**config.mk**
```make
export PLATFORM = ihp-sg13g2
export DESIGN_NAME = spi_slave
export DESIGN_NICKNAME = d
export VERILOG_FILES = /design/src/rtl/spi_pkg.sv /design/src/rtl/spi_sync.sv /design/src/rtl/spi_slave.sv
export SDC_FILE = /design/constraint.sdc
export NUM_CORES = 1
export LEC_CHECK = 0
export CORE_UTILIZATION = 45
export DETAILED_ROUTE_END_ITERATION = 8
export DONT_BUFFER_PORTS = 1
export SYNTH_ARGS = -nofsm -noshare
export SYNTH_HDL_FRONTEND = slang
export SYNTH_HIERARCHICAL = 1
export SYNTH_SLANG_ARGS = --single-unit
```
**constraint.sdc**
```tcl
create_clock -name clk -period 4 [get_ports clk]
set_input_delay 0.4 -clock clk [delete_from_list [all_inputs] [get_ports clk]]
set_output_delay 0.4 -clock clk [all_outputs]
set_load 0.01 [all_outputs]
```
**src/rtl/spi_pkg.sv**
```systemverilog
// Shared types and constants for the oversampled SPI responder.
package spi_pkg;

    typedef enum logic [1:0] {
        IDLE,
        ACTIVE,
        DONE,
        WAIT
    } state_t;

    localparam int CPOL       = 1;
    localparam int CPHA       = 0;
    localparam int SYNC_DEPTH = 2;

endpackage

```
**src/rtl/spi_sync.sv**
```systemverilog
// Multi-flop synchronizer for a single asynchronous input bit.
import spi_pkg::*;

module spi_sync #(
    parameter logic RST_VAL = 1'b0
) (
    input  logic clk,
    input  logic rst,
    input  logic d,
    output logic q
);

    logic [SYNC_DEPTH-1:0] ff;

    always_ff @(posedge clk or posedge rst) begin
        if (rst) begin
            ff <= {SYNC_DEPTH{RST_VAL}};
        end else begin
            ff <= {ff[SYNC_DEPTH-2:0], d};
        end
    end

    assign q = ff[SYNC_DEPTH-1];

endmodule

```
**src/rtl/spi_slave.sv**
```systemverilog
// SPI responder: oversamples sclk/ss_n/mosi in the clk domain and
// exchanges one DW-bit word per frame with local logic.
import spi_pkg::*;

module spi_slave #(
    parameter int DW = 16
) (
    input  logic          clk,
    input  logic          rst,
    input  logic [1:0]    spi_mode,
    input  logic          sclk,
    input  logic          ss_n,
    input  logic          mosi,
    output logic          miso,
    output logic          miso_oe,
    input  logic [DW-1:0] tx_data,
    input  logic          tx_valid,
    output logic          tx_ready,
    output logic [DW-1:0] rx_data,
    output logic          rx_valid,
    output logic          tx_underrun,
    output logic          frame_err
);

    localparam int CW = $clog2(DW + 1);

    logic ss_s, sclk_s, mosi_s;
    logic ss_q, sclk_q;

    spi_sync #(.RST_VAL(1'b1)) u_sync_ss (
        .clk(clk), .rst(rst), .d(ss_n), .q(ss_s)
    );
    spi_sync #(.RST_VAL(1'b0)) u_sync_sclk (
        .clk(clk), .rst(rst), .d(sclk), .q(sclk_s)
    );
    spi_sync #(.RST_VAL(1'b0)) u_sync_mosi (
        .clk(clk), .rst(rst), .d(mosi), .q(mosi_s)
    );

    state_t        state, state_nx;
    logic          cpol, cpha;
    logic [DW-1:0] hold;
    logic          hold_full;
    logic [DW-1:0] tx_sh;
    logic [DW-1:0] rx_sh;
    logic [CW-1:0] cnt;
    logic          miso_r;

    logic ss_fall, ss_rise, sclk_chg;
    logic lead, trail, sample, shift;
    logic start, abort, do_sample, do_shift, finish;

    assign ss_fall  = ss_q & ~ss_s;
    assign ss_rise  = ~ss_q & ss_s;
    assign sclk_chg = sclk_s ^ sclk_q;
    assign lead     = sclk_chg & (sclk_q == cpol);
    assign trail    = sclk_chg & (sclk_s == cpol);
    // CPHA swaps which edge samples mosi and which advances miso
    assign sample   = cpha ? trail : lead;
    assign shift    = cpha ? lead : trail;

    always_ff @(posedge clk or posedge rst) begin
        if (rst) begin
            state  <= IDLE;
            ss_q   <= 1'b1;
            sclk_q <= 1'b0;
        end else begin
            state  <= state_nx;
            ss_q   <= ss_s;
            sclk_q <= sclk_s;
        end
    end

    always_comb begin
        state_nx  = state;
        start     = 1'b0;
        abort     = 1'b0;
        do_sample = 1'b0;
        do_shift  = 1'b0;
        finish    = 1'b0;
        unique case (state)
            IDLE: begin
                if (ss_fall) begin
                    start    = 1'b1;
                    state_nx = ACTIVE;
                end
            end
            ACTIVE: begin
                if (ss_rise) begin
                    abort    = 1'b1;
                    state_nx = IDLE;
                end else begin
                    do_sample = sample;
                    do_shift  = shift;
                    if (sample && cnt == CW'(DW - 1)) begin
                        state_nx = DONE;
                    end
                end
            end
            DONE: begin
                finish   = 1'b1;
                state_nx = ss_rise ? IDLE : WAIT;
            end
            WAIT: begin
                if (ss_rise) begin
                    state_nx = IDLE;
                end
            end
            default: state_nx = IDLE;
        endcase
    end

    always_ff @(posedge clk or posedge rst) begin
        if (rst) begin
            cpol        <= 1'b0;
            cpha        <= 1'b0;
            hold        <= '0;
            hold_full   <= 1'b0;
            tx_sh       <= '0;
            rx_sh       <= '0;
            cnt         <= '0;
            miso_r      <= 1'b0;
            rx_data     <= '0;
            rx_valid    <= 1'b0;
            tx_underrun <= 1'b0;
            frame_err   <= 1'b0;
        end else begin
            rx_valid    <= finish;
            tx_underrun <= start & ~hold_full;
            frame_err   <= abort;
            if (start) begin
                cpol      <= spi_mode[CPOL];
                cpha      <= spi_mode[CPHA];
                cnt       <= '0;
                tx_sh     <= hold_full ? hold : '0;
                miso_r    <= hold_full & hold[DW-1];
                hold_full <= 1'b0;
            end
            // only reachable while empty, so a same-cycle start underruns
            if (tx_valid && !hold_full) begin
                hold      <= tx_data;
                hold_full <= 1'b1;
            end
            if (do_shift) begin
                miso_r <= cpha ? tx_sh[DW-1] : tx_sh[DW-2];
                tx_sh  <= {tx_sh[DW-2:0], 1'b0};
            end
            if (do_sample) begin
                rx_sh <= {rx_sh[DW-2:0], mosi_s};
                cnt   <= cnt + CW'(1);
            end
            if (finish) begin
                rx_data <= rx_sh;
            end
            if (state != IDLE && state_nx == IDLE) begin
                miso_r <= 1'b0;
            end
        end
    end

    assign miso     = miso_r;
    assign miso_oe  = (state != IDLE);
    assign tx_ready = ~hold_full;

endmodule
```
==> impl_metrics.toml, run 1 <==
[route]
drtPass1Iterations = 4
wl_metal2_um = 4570
ant_nets = 0
vias = 2062
wl_metal3_um = 4470
wl_per_cell_um = 28.4
drt_iter0_markers = 71
vias_per_cell = 6.42
wl_metal4_um = 92
drt-total-wl_um = 9130
drc_errors = 0

[floorplan]
die_w_um = 157
num_io_pins = 46
dieArea_sq_um = 24600
n_tap_cell = 0
core_area_sq_um = 14200
start_util_pct = 46.8
fp.dieH_um = 157
num_rows = 31

[hold_path]
hold_path_class = "input pin to register"

[clocking]
cts_setup_buffers = 0
cts_max_level = 4
cts_resized = 0
cts_buffer_depth = 2
numCtsBuffers = 17
ctsRootBufferMaster = "buf_4"
cts.sinks = 86
cts_tree = "built"
cts.hold.buffers_added = 0
clk_latency_ps = 340
path_clk_slew_ps = 30

[outcome]
status = "finished with violations"
violations = "max-fanout violations"

[synth]
synth_area_sq_um = 6670
synth_nets = 304
ys_warn_count = 6
ys_types = 31
avgSynthCellArea_sq_um = 23.8
seq_area_frac_synth_pct = 63.2
ys_ff_latch = 86
synthCells = 280

[sta]
timing.hold.ws_ps = 91.1
period_minus_slack_ps = 1490
hold_viol_final = 0
final_max_slew_viol_count = 0
final.setup.tns_ps = 0
skew_ps = 4.49
finalSetupViolCount = 0
max_freq_mhz = 669
drv_fanout = 1
finalCritPeriodShare_pct = 37.4
timing_worst_slew_pin_value_ps = 264
rsz0062_at_grt = "no"
slew-limit-headroom_pct = 89.5

[placement]
port_buffers = 0
place.gp.congestion = 0.469
hpwl_um = 6910

[power]
ir_drop_v = 0.00229
power.density_nw_per_um2 = 327
p_leak_uw = 0.488

[final_layout]
syn_to_final_growth_pct = 6.91
nFillCells = 763
diodes = 0
fin_nets = 337
drive_above_1_share_pct = 10.9

[grt]
grt_util_metal3_pct = 9.72
grt.busiest_layer = "Metal2"
grt_max_degree = 17
antenna_found_initial = 0
track_usage_pct = 5.42
metal4_usage_pct = 0
grt_pass1_wl_um = 14500
metal2_usage_pct = 12.2
grt.overflow.total = 0
grt_pass1_vias = 2260

[worst_setup_path]
critPathMaxFanout = 7
criticalPathCategory = "register to register"
end_kind = "register"
crit_required_ps = 4220
cp-start-kind = "register"
worst-endpoint-arrival_ps = 1710

[flow_run]
cap_viol_max_count = 0
-- layout make-up --
| cell class | instances | area [sq um] | area share [%] |
|---|---|---|---|
| Clock buffer | 17 | 392 | 5.50 |
| Multi-Input combinational cell | 157 | 2130 | 29.9 |
| Timing Repair Buffer | 26 | 189 | 2.65 |
| Clock inverter | 10 | 54.4 | 0.764 |
| Sequential cell | 86 | 4210 | 59.1 |
| Inverter | 25 | 145 | 2.04 |
-- metrics by stage --
| step | util [%] | worst slack, ps | area [sq um] | power, uW | instances |
|---|---|---|---|---|---|
| after floorplan | - | 2000 | 6670 | 1760 | 280 |
| after global placement | 46.9 | 2550 | 6680 | 1820 | 294 |
| after detailed placement | 46.9 | 2490 | 6680 | 1820 | 294 |
| after CTS | 50.1 | 2480 | 7130 | 2350 | 321 |
| after global routing | 50.1 | 2390 | 7130 | 2430 | 321 |
| final | 50.1 | 2510 | 7130 | 2330 | 321 |
-- report_power, final --
part	switching, uW	internal [uW]
clock	214	309
combinational	111	167
sequential	89.4	1440
-- cells by family (layout without fill, tap and decap cells) --
logic type	count (synthesis)	count (layout)	synth area share, %
AND/OR/NAND/NOR	54	54	7.73
flip-flops	86	86	63.2
multiplexers	69	69	19.0
XOR/XNOR	3	3	0.653
AO/OA/AOI/OAI	31	31	4.60
buffers and inverters	37	78	4.79
-- layout by cell type (no fill, tap or decap) --
| cell | instances |
|---|---|
| and3_1 | 1 |
| buf_8 | 16 |
| dfrbpq_1 | 86 |
| nand3_1 | 19 |
| or2_1 | 1 |
| mux2_1 | 60 |
| inv_1 | 30 |
| nor2_1 | 4 |
| xnor2_1 | 1 |
| a21oi_1 | 5 |
| a22oi_1 | 1 |
| buf_4 | 1 |
| mux2_2 | 9 |
| or4_1 | 3 |
| inv_2 | 5 |
| a221oi_1 | 1 |
| buf_1 | 26 |
| nand2b_1 | 4 |
| nor2b_1 | 4 |
| and2_1 | 3 |
| o21ai_1 | 19 |
| nor4_1 | 1 |
| nand4_1 | 3 |
| nor2_2 | 2 |
| nand2_2 | 1 |
| xor2_1 | 2 |
| nor4_2 | 1 |
| nand2_1 | 7 |
| a21o_1 | 5 |
-- state kept, by name (all words and copies together) (netlist names), 2 cells and up --
name and cells:
rx_sh 16, u_sync_sclk/ff 2, rx_data 16, u_sync_mosi/ff 2
u_sync_ss/ff 2, state 2, tx_sh 16, cnt 5
hold 16
-- path summary, 6_finish.rpt --
path	startpoint	end	slack, ps	depth (start not counted)
hold / removal	mosi	u_sync_mosi/ff[0]	90	0
hold reg to reg	u_sync_mosi/ff[0]	u_sync_mosi/ff[1]	190	0
min in group asynchronous	rst	u_sync_ss/ff[0]	200	1
setup reg to reg	cpha	tx_sh[12]	2510	6
setup / recovery	cpha	tx_sh[12]	2510	6
max in group asynchronous	rst	rx_sh[7]	2850	5
-- critical path: stages (launching register included) --
cell	delay, ps
dfrbpq_1	230
xor2_1	210
mux2_2	240
nand2_2	70
buf_1	180
buf_1	230
mux2_2	220
-- synthesized netlist by cell type (all sizes together) --
cell type,n,area [sq um]
nor4,2,32.7
o21ai,19,172
a221oi,1,14.5
dfrbpq,86,4210
nand4,3,32.7
a22oi,1,10.8
inv,25,145
xnor2,1,14.5
buf,12,174
nor2,6,50.8
a21o,5,63.5
nand2,8,61.7
nand2b,4,36.3
and2,3,27.2
or2,1,9.07
xor2,2,29.0
a21oi,5,45.4
or4,3,43.5
mux2,69,1270
nor2b,4,36.3
and3,1,12.7
nand3,19,172
-- routing by layer --
metal   vias up  share of wire (%)
Metal5        -                  0
Metal4        0                1.0
Metal3       16                 49
Metal2      933                 50
Metal1     1113                  -
Power figures use the tool's default switching activity.
==> run 2: changes to the inputs <==
==> constraint.sdc (replaced) <==
create_clock -name clk -period 1.5 [get_ports clk]
set_input_delay 0.15 -clock clk [delete_from_list [all_inputs] [get_ports clk]]
set_output_delay 0.15 -clock clk [all_outputs]
set_load 0.01 [all_outputs]
==> impl_metrics.toml, run 2 (same netlist as run 1, synthesis figures left out) <==
[clocking]
cts_tree = "built"
cts_resized = 0
cts.hold.buffers_added = 22
cts_buffer_depth = 2
ctsRootBufferMaster = "buf_4"
numCtsBuffers = 17
cts.sinks = 86
path_clk_slew_ps = 30
cts_setup_buffers = 0
clk_latency_ps = 340
cts_max_level = 4

[sta]
finalSetupViolCount = 0
timing_worst_slew_pin_value_ps = 244
period_minus_slack_ps = 1300
rsz0062_at_grt = "no"
finalCritPeriodShare_pct = 86.7
slew-limit-headroom_pct = 90.3
skew_ps = 6.59
drv_fanout = 1
hold_viol_final = 0
final_max_slew_viol_count = 0
final.setup.tns_ps = 0
max_freq_mhz = 769

[power]
power.density_nw_per_um2 = 832
p_leak_uw = 0.475
ir_drop_v = 0.0141

[route]
drt-total-wl_um = 9720
vias_per_cell = 6.27
vias = 2188
drt_iter0_markers = 62
drc_errors = 0
ant_nets = 0
wl_per_cell_um = 27.9
drtPass1Iterations = 4

[final_layout]
drive_above_1_share_pct = 11.5
nFillCells = 718
fin_cells = 349
diodes = 0
final_cell_mix = "dfrbpq_1 (86), mux2_1 (60), inv_1 (29), buf_1 (27), dlygate4sd3_1 (23)"
fin_util_pct = 53.0
syn_to_final_growth_pct = 13.2
final_common_cell = "dfrbpq_1"
fin_nets = 365

[floorplan]
core_area_sq_um = 14200
die_w_um = 157
fp.dieH_um = 157
num_rows = 31
n_tap_cell = 0
num_io_pins = 46
dieArea_sq_um = 24600
start_util_pct = 46.8

[hold_path]
hold_path_class = "register to register"

[worst_setup_path]
worst-endpoint-arrival_ps = 1520
crit_required_ps = 1720
cp-start-kind = "register"
criticalPathCategory = "register to register"
end_kind = "register"
critPathMaxFanout = 8

[flow_run]
cap_viol_max_count = 0

[placement]
port_buffers = 0
place_inst = 299
place.gp.congestion = 0.464
hpwl_um = 6930

[grt]
grt_pass1_wl_um = 15400
grt_max_degree = 17
track_usage_pct = 5.68
grt_pass1_vias = 2430
antenna_found_initial = 0
grt.overflow.total = 0

[outcome]
violations = "max-fanout violations"
status = "finished with violations"
## run 2: changes by cell type in the layout (fill, tap and decap cells not counted)
cell           before  now
dlygate4sd3_1       0   23
inv_2               5    6
inv_1              30   29
buf_1              26   27
buf_2               0    4
## run 2: worst paths after layout
path	start	to	slack [ps]	depth (start not counted)
min reg2reg	u_sync_mosi/ff[0]	u_sync_mosi/ff[1]	190	0
min	u_sync_mosi/ff[0]	u_sync_mosi/ff[1]	190	0
max in group asynchronous	rst	hold[5]	540	4
max reg2reg	state[0]	rx_sh[6]	200	5
min in group asynchronous	rst	u_sync_mosi/ff[0]	410	2
max	state[0]	rx_sh[6]	200	5
## run 2: area by class of cell
| type | instances | area, sq um | share of cell area (%) |
|---|---|---|---|
| Clock inverter | 10 | 54.4 | 0.721 |
| Inverter | 25 | 147 | 1.95 |
| Sequential cell | 86 | 4210 | 55.8 |
| Multi-Input combinational cell | 157 | 2130 | 28.3 |
| Clock buffer | 17 | 392 | 5.19 |
| Timing Repair Buffer | 54 | 608 | 8.05 |
## run 2: critical path, stage by stage (launching register included)
cell,delay (ps)
dfrbpq_1,260
nand2b_1,170
nor2_2,150
and2_1,170
buf_1,220
mux2_1,210
## run 2: layer usage
layer	wire [um]	share of wire (%)	track usage, %	vias to the layer above
Metal1	-	-	-	1179
Metal2	5140	53	14.3	968
Metal3	4320	44	9.01	41
Metal4	259	2.7	0	0
Metal5	0	0	0	-
## run 2: report_power, final
part | switching (uW) | internal, uW
sequential | 239 | 3840
clock | 583 | 824
combinational | 312 | 482
total | 1130 | 5150
## run 2: metrics by stage
stage	hold slack, ps	total power (uW)	worst slack (ps)	area, sq um
after floorplan	182	4690	402	6670
after global placement	182	4840	265	6730
after detailed placement	182	4870	204	6730
after CTS	12.7	6340	188	7530
after global routing	187	6560	69.4	7550
final	193	6280	200	7550
==> run 3: changes to the inputs <==
--- a/config.mk
+++ b/config.mk
@@ -5,10 +5,10 @@
 export SDC_FILE = /design/constraint.sdc
 export NUM_CORES = 1
 export LEC_CHECK = 0
+export CORE_MARGIN = 25
 export CORE_UTILIZATION = 45
 export DETAILED_ROUTE_END_ITERATION = 8
 export DONT_BUFFER_PORTS = 1
 export SYNTH_ARGS = -nofsm -noshare
 export SYNTH_HDL_FRONTEND = slang
-export SYNTH_HIERARCHICAL = 1
 export SYNTH_SLANG_ARGS = --single-unit
==> impl_metrics.toml, run 3 <==
[synth]
synth_comb_area_leader = "multiplexers"
synth_commonest_cells = "dfrbpq_1 (86), mux2_1 (75), and2_1 (18), mux2_2 (9), nor2b_1 (7)"
yosys.area.top_type_share_pct = 63.3
seq_area_frac_synth_pct = 63.3
synth-simple-area-share_pct = 7.76
yosys.area.top_type = "dfrbpq_1"
ys_warn_count = 1
avgSynthCellArea_sq_um = 25.5
ys_ff_latch = 86
synth_area_sq_um = 6660
synthCells = 261
synth_area_leaders = "dfrbpq_1 (63%), mux2_1 (20%), mux2_2 (2.7%), and2_1 (2.5%), buf_8 (1.4%)"
ys_types = 28
synth_nets = 285
synth.most_common_cell = "dfrbpq_1"
yosys_most_used_dff = "dfrbpq_1"
synth-compound-area-share_pct = 2.40
synth-xor-area-share_pct = 0.654
synth.mux.area_fraction_pct = 23.1

[floorplan]
die_w_um = 172
dieArea_sq_um = 29500
start_util_pct = 47.0
core_area_sq_um = 14200
num_rows = 31
n_tap_cell = 0
fp.dieH_um = 172
num_io_pins = 46

[worst_setup_path]
worst-endpoint-arrival_ps = 1520
critPathMaxFanout = 8
cp-start-kind = "register"
crit_required_ps = 1720
end_kind = "register"
criticalPathCategory = "register to register"
critPathLaunch = "cpha"
r2r-start = "cpha"

[clocking]
cts.sinks = 86
clk_latency_ps = 330
path_clk_slew_ps = 30
cts_tree = "built"
cts_resized = 0
ctsRootBufferMaster = "buf_4"
cts_max_level = 4
cts_buffer_depth = 2
numCtsBuffers = 17

[grt]
grt_pass1_wl_um = 14200
metal4_usage_pct = 0.0155
track_usage_pct = 4.45
metal2_usage_pct = 11.2
grt_max_degree = 17
antenna_found_initial = 0
grt.overflow.total = 0
grt_util_metal3_pct = 7.07
grt_pass1_vias = 2112
grt.busiest_layer = "Metal2"

[final_layout]
final_cell_mix = "dfrbpq_1 (86), mux2_1 (75), buf_1 (23), dlygate4sd3_1 (21), and2_1 (18)"
fin_nets = 340
diodes = 0
syn_to_final_growth_pct = 12.7
final_common_cell = "dfrbpq_1"
drive_above_1_share_pct = 9.88

[sta]
period_minus_slack_ps = 1300
finalSetupViolCount = 0
max_freq_mhz = 767
worst_slack_ps = 197
slew-limit-headroom_pct = 90.0
final.setup.tns_ps = 0
final_max_slew_viol_count = 0
drv_fanout = 1
hold_viol_final = 0
rsz0062_at_grt = "no"
skew_ps = 2.82
timing_worst_slew_pin_value_ps = 252
finalCritPeriodShare_pct = 86.9

[hold_path]
hold_path_class = "input pin to register"
hold_start = "tx_valid"

[route]
drt_iter0_markers = 89
drt-total-wl_um = 8990
vias_per_cell = 5.91
drtPass1Iterations = 4
vias = 1914
drc_errors = 0
ant_nets = 0
wl_per_cell_um = 27.7

[placement]
hpwl_um = 6520
port_buffers = 0
place.gp.congestion = 0.510
place_ws_ps = 195

[flow_run]
cap_viol_max_count = 0

[power]
power.density_nw_per_um2 = 851
power_uw = 6390
ir_drop_v = 0.00734
p_leak_uw = 0.469

[outcome]
violations = "max-fanout violations"
status = "finished with violations"
[run 3: changes by cell type after synthesis, sizes merged, moves of 2 or more]
cell	change
inv	-19
nand3	-16
and2	+15
mux2	+15
o21ai	-14
nor2b	+3
nor3	+3
nor4	-2
[run 3: repair_timing]
item	in CTS	in global routing
hold endpoints to repair	21	0
setup buffers	0	0
endpoints found under the setup margin	0	0
hold buffers	21	0
[run 3: path summary, 6_finish.rpt]
check	slack, ps	to	cells past startpoint
min in group asynchronous	160	rx_data[4]	2
min	50	hold[10]	2
max in group asynchronous	990	tx_sh[14]	3
max	200	rx_sh[2]	5
min reg2reg	190	u_sync_sclk.ff[1]	0
max reg2reg	200	rx_sh[2]	5
[run 3: layer usage]
layer	share of wire [%]	routed length [um]
Metal5	0	0
Metal4	1.0	91
Metal3	46	4150
Metal2	53	4750
[run 3: power by group]
| group | internal, uW | total, uW | switching, uW |
|---|---|---|---|
| Clock | 824 | 1400 | 572 |
| Sequential | 3860 | 4090 | 230 |
| Combinational | 604 | 896 | 292 |
| Total | 5290 | 6390 | 1090 |
[run 3: worst max-delay path, stage by stage (launching register included)]
cell      delay, ps
dfrbpq_1        220
xor2_1          210
mux2_2          230
nand2_1         160
buf_2           190
mux2_1          180
[run 3: area by class of cell]
cell class / count / area (sq um)
Clock buffer: 17 / 392
Multi-Input combinational cell: 158 / 2260
Clock inverter: 10 / 54.4
Fill cell: 739 / 6670
Timing Repair Buffer: 47 / 552
Inverter: 6 / 34.5
Sequential cell: 86 / 4210
[run 3: cell families after synthesis]
logic type	after synthesis
muxes	84
buffers and inverters	17
xor gates and xnor gates	3
DFF	86
and+or+nand+nor	56
AOI/OAI and AO/OA	15
[run 3: stage by stage]
| stage | hold WS, ps | instances | util (%) | instance area (sq um) |
|---|---|---|---|---|
| 4_1_cts | 34.4 | 324 | 53.0 | 7510 |
| 3_3_place_gp | 183 | 276 | 47.4 | 6720 |
| 5_1_grt | 26.0 | 324 | 53.0 | 7510 |
| 6_report | 46.1 | 324 | 53.0 | 7510 |
| 2_1_floorplan | 182 | 261 | - | 6660 |
| 3_5_place_dp | 183 | 276 | 47.4 | 6720 |
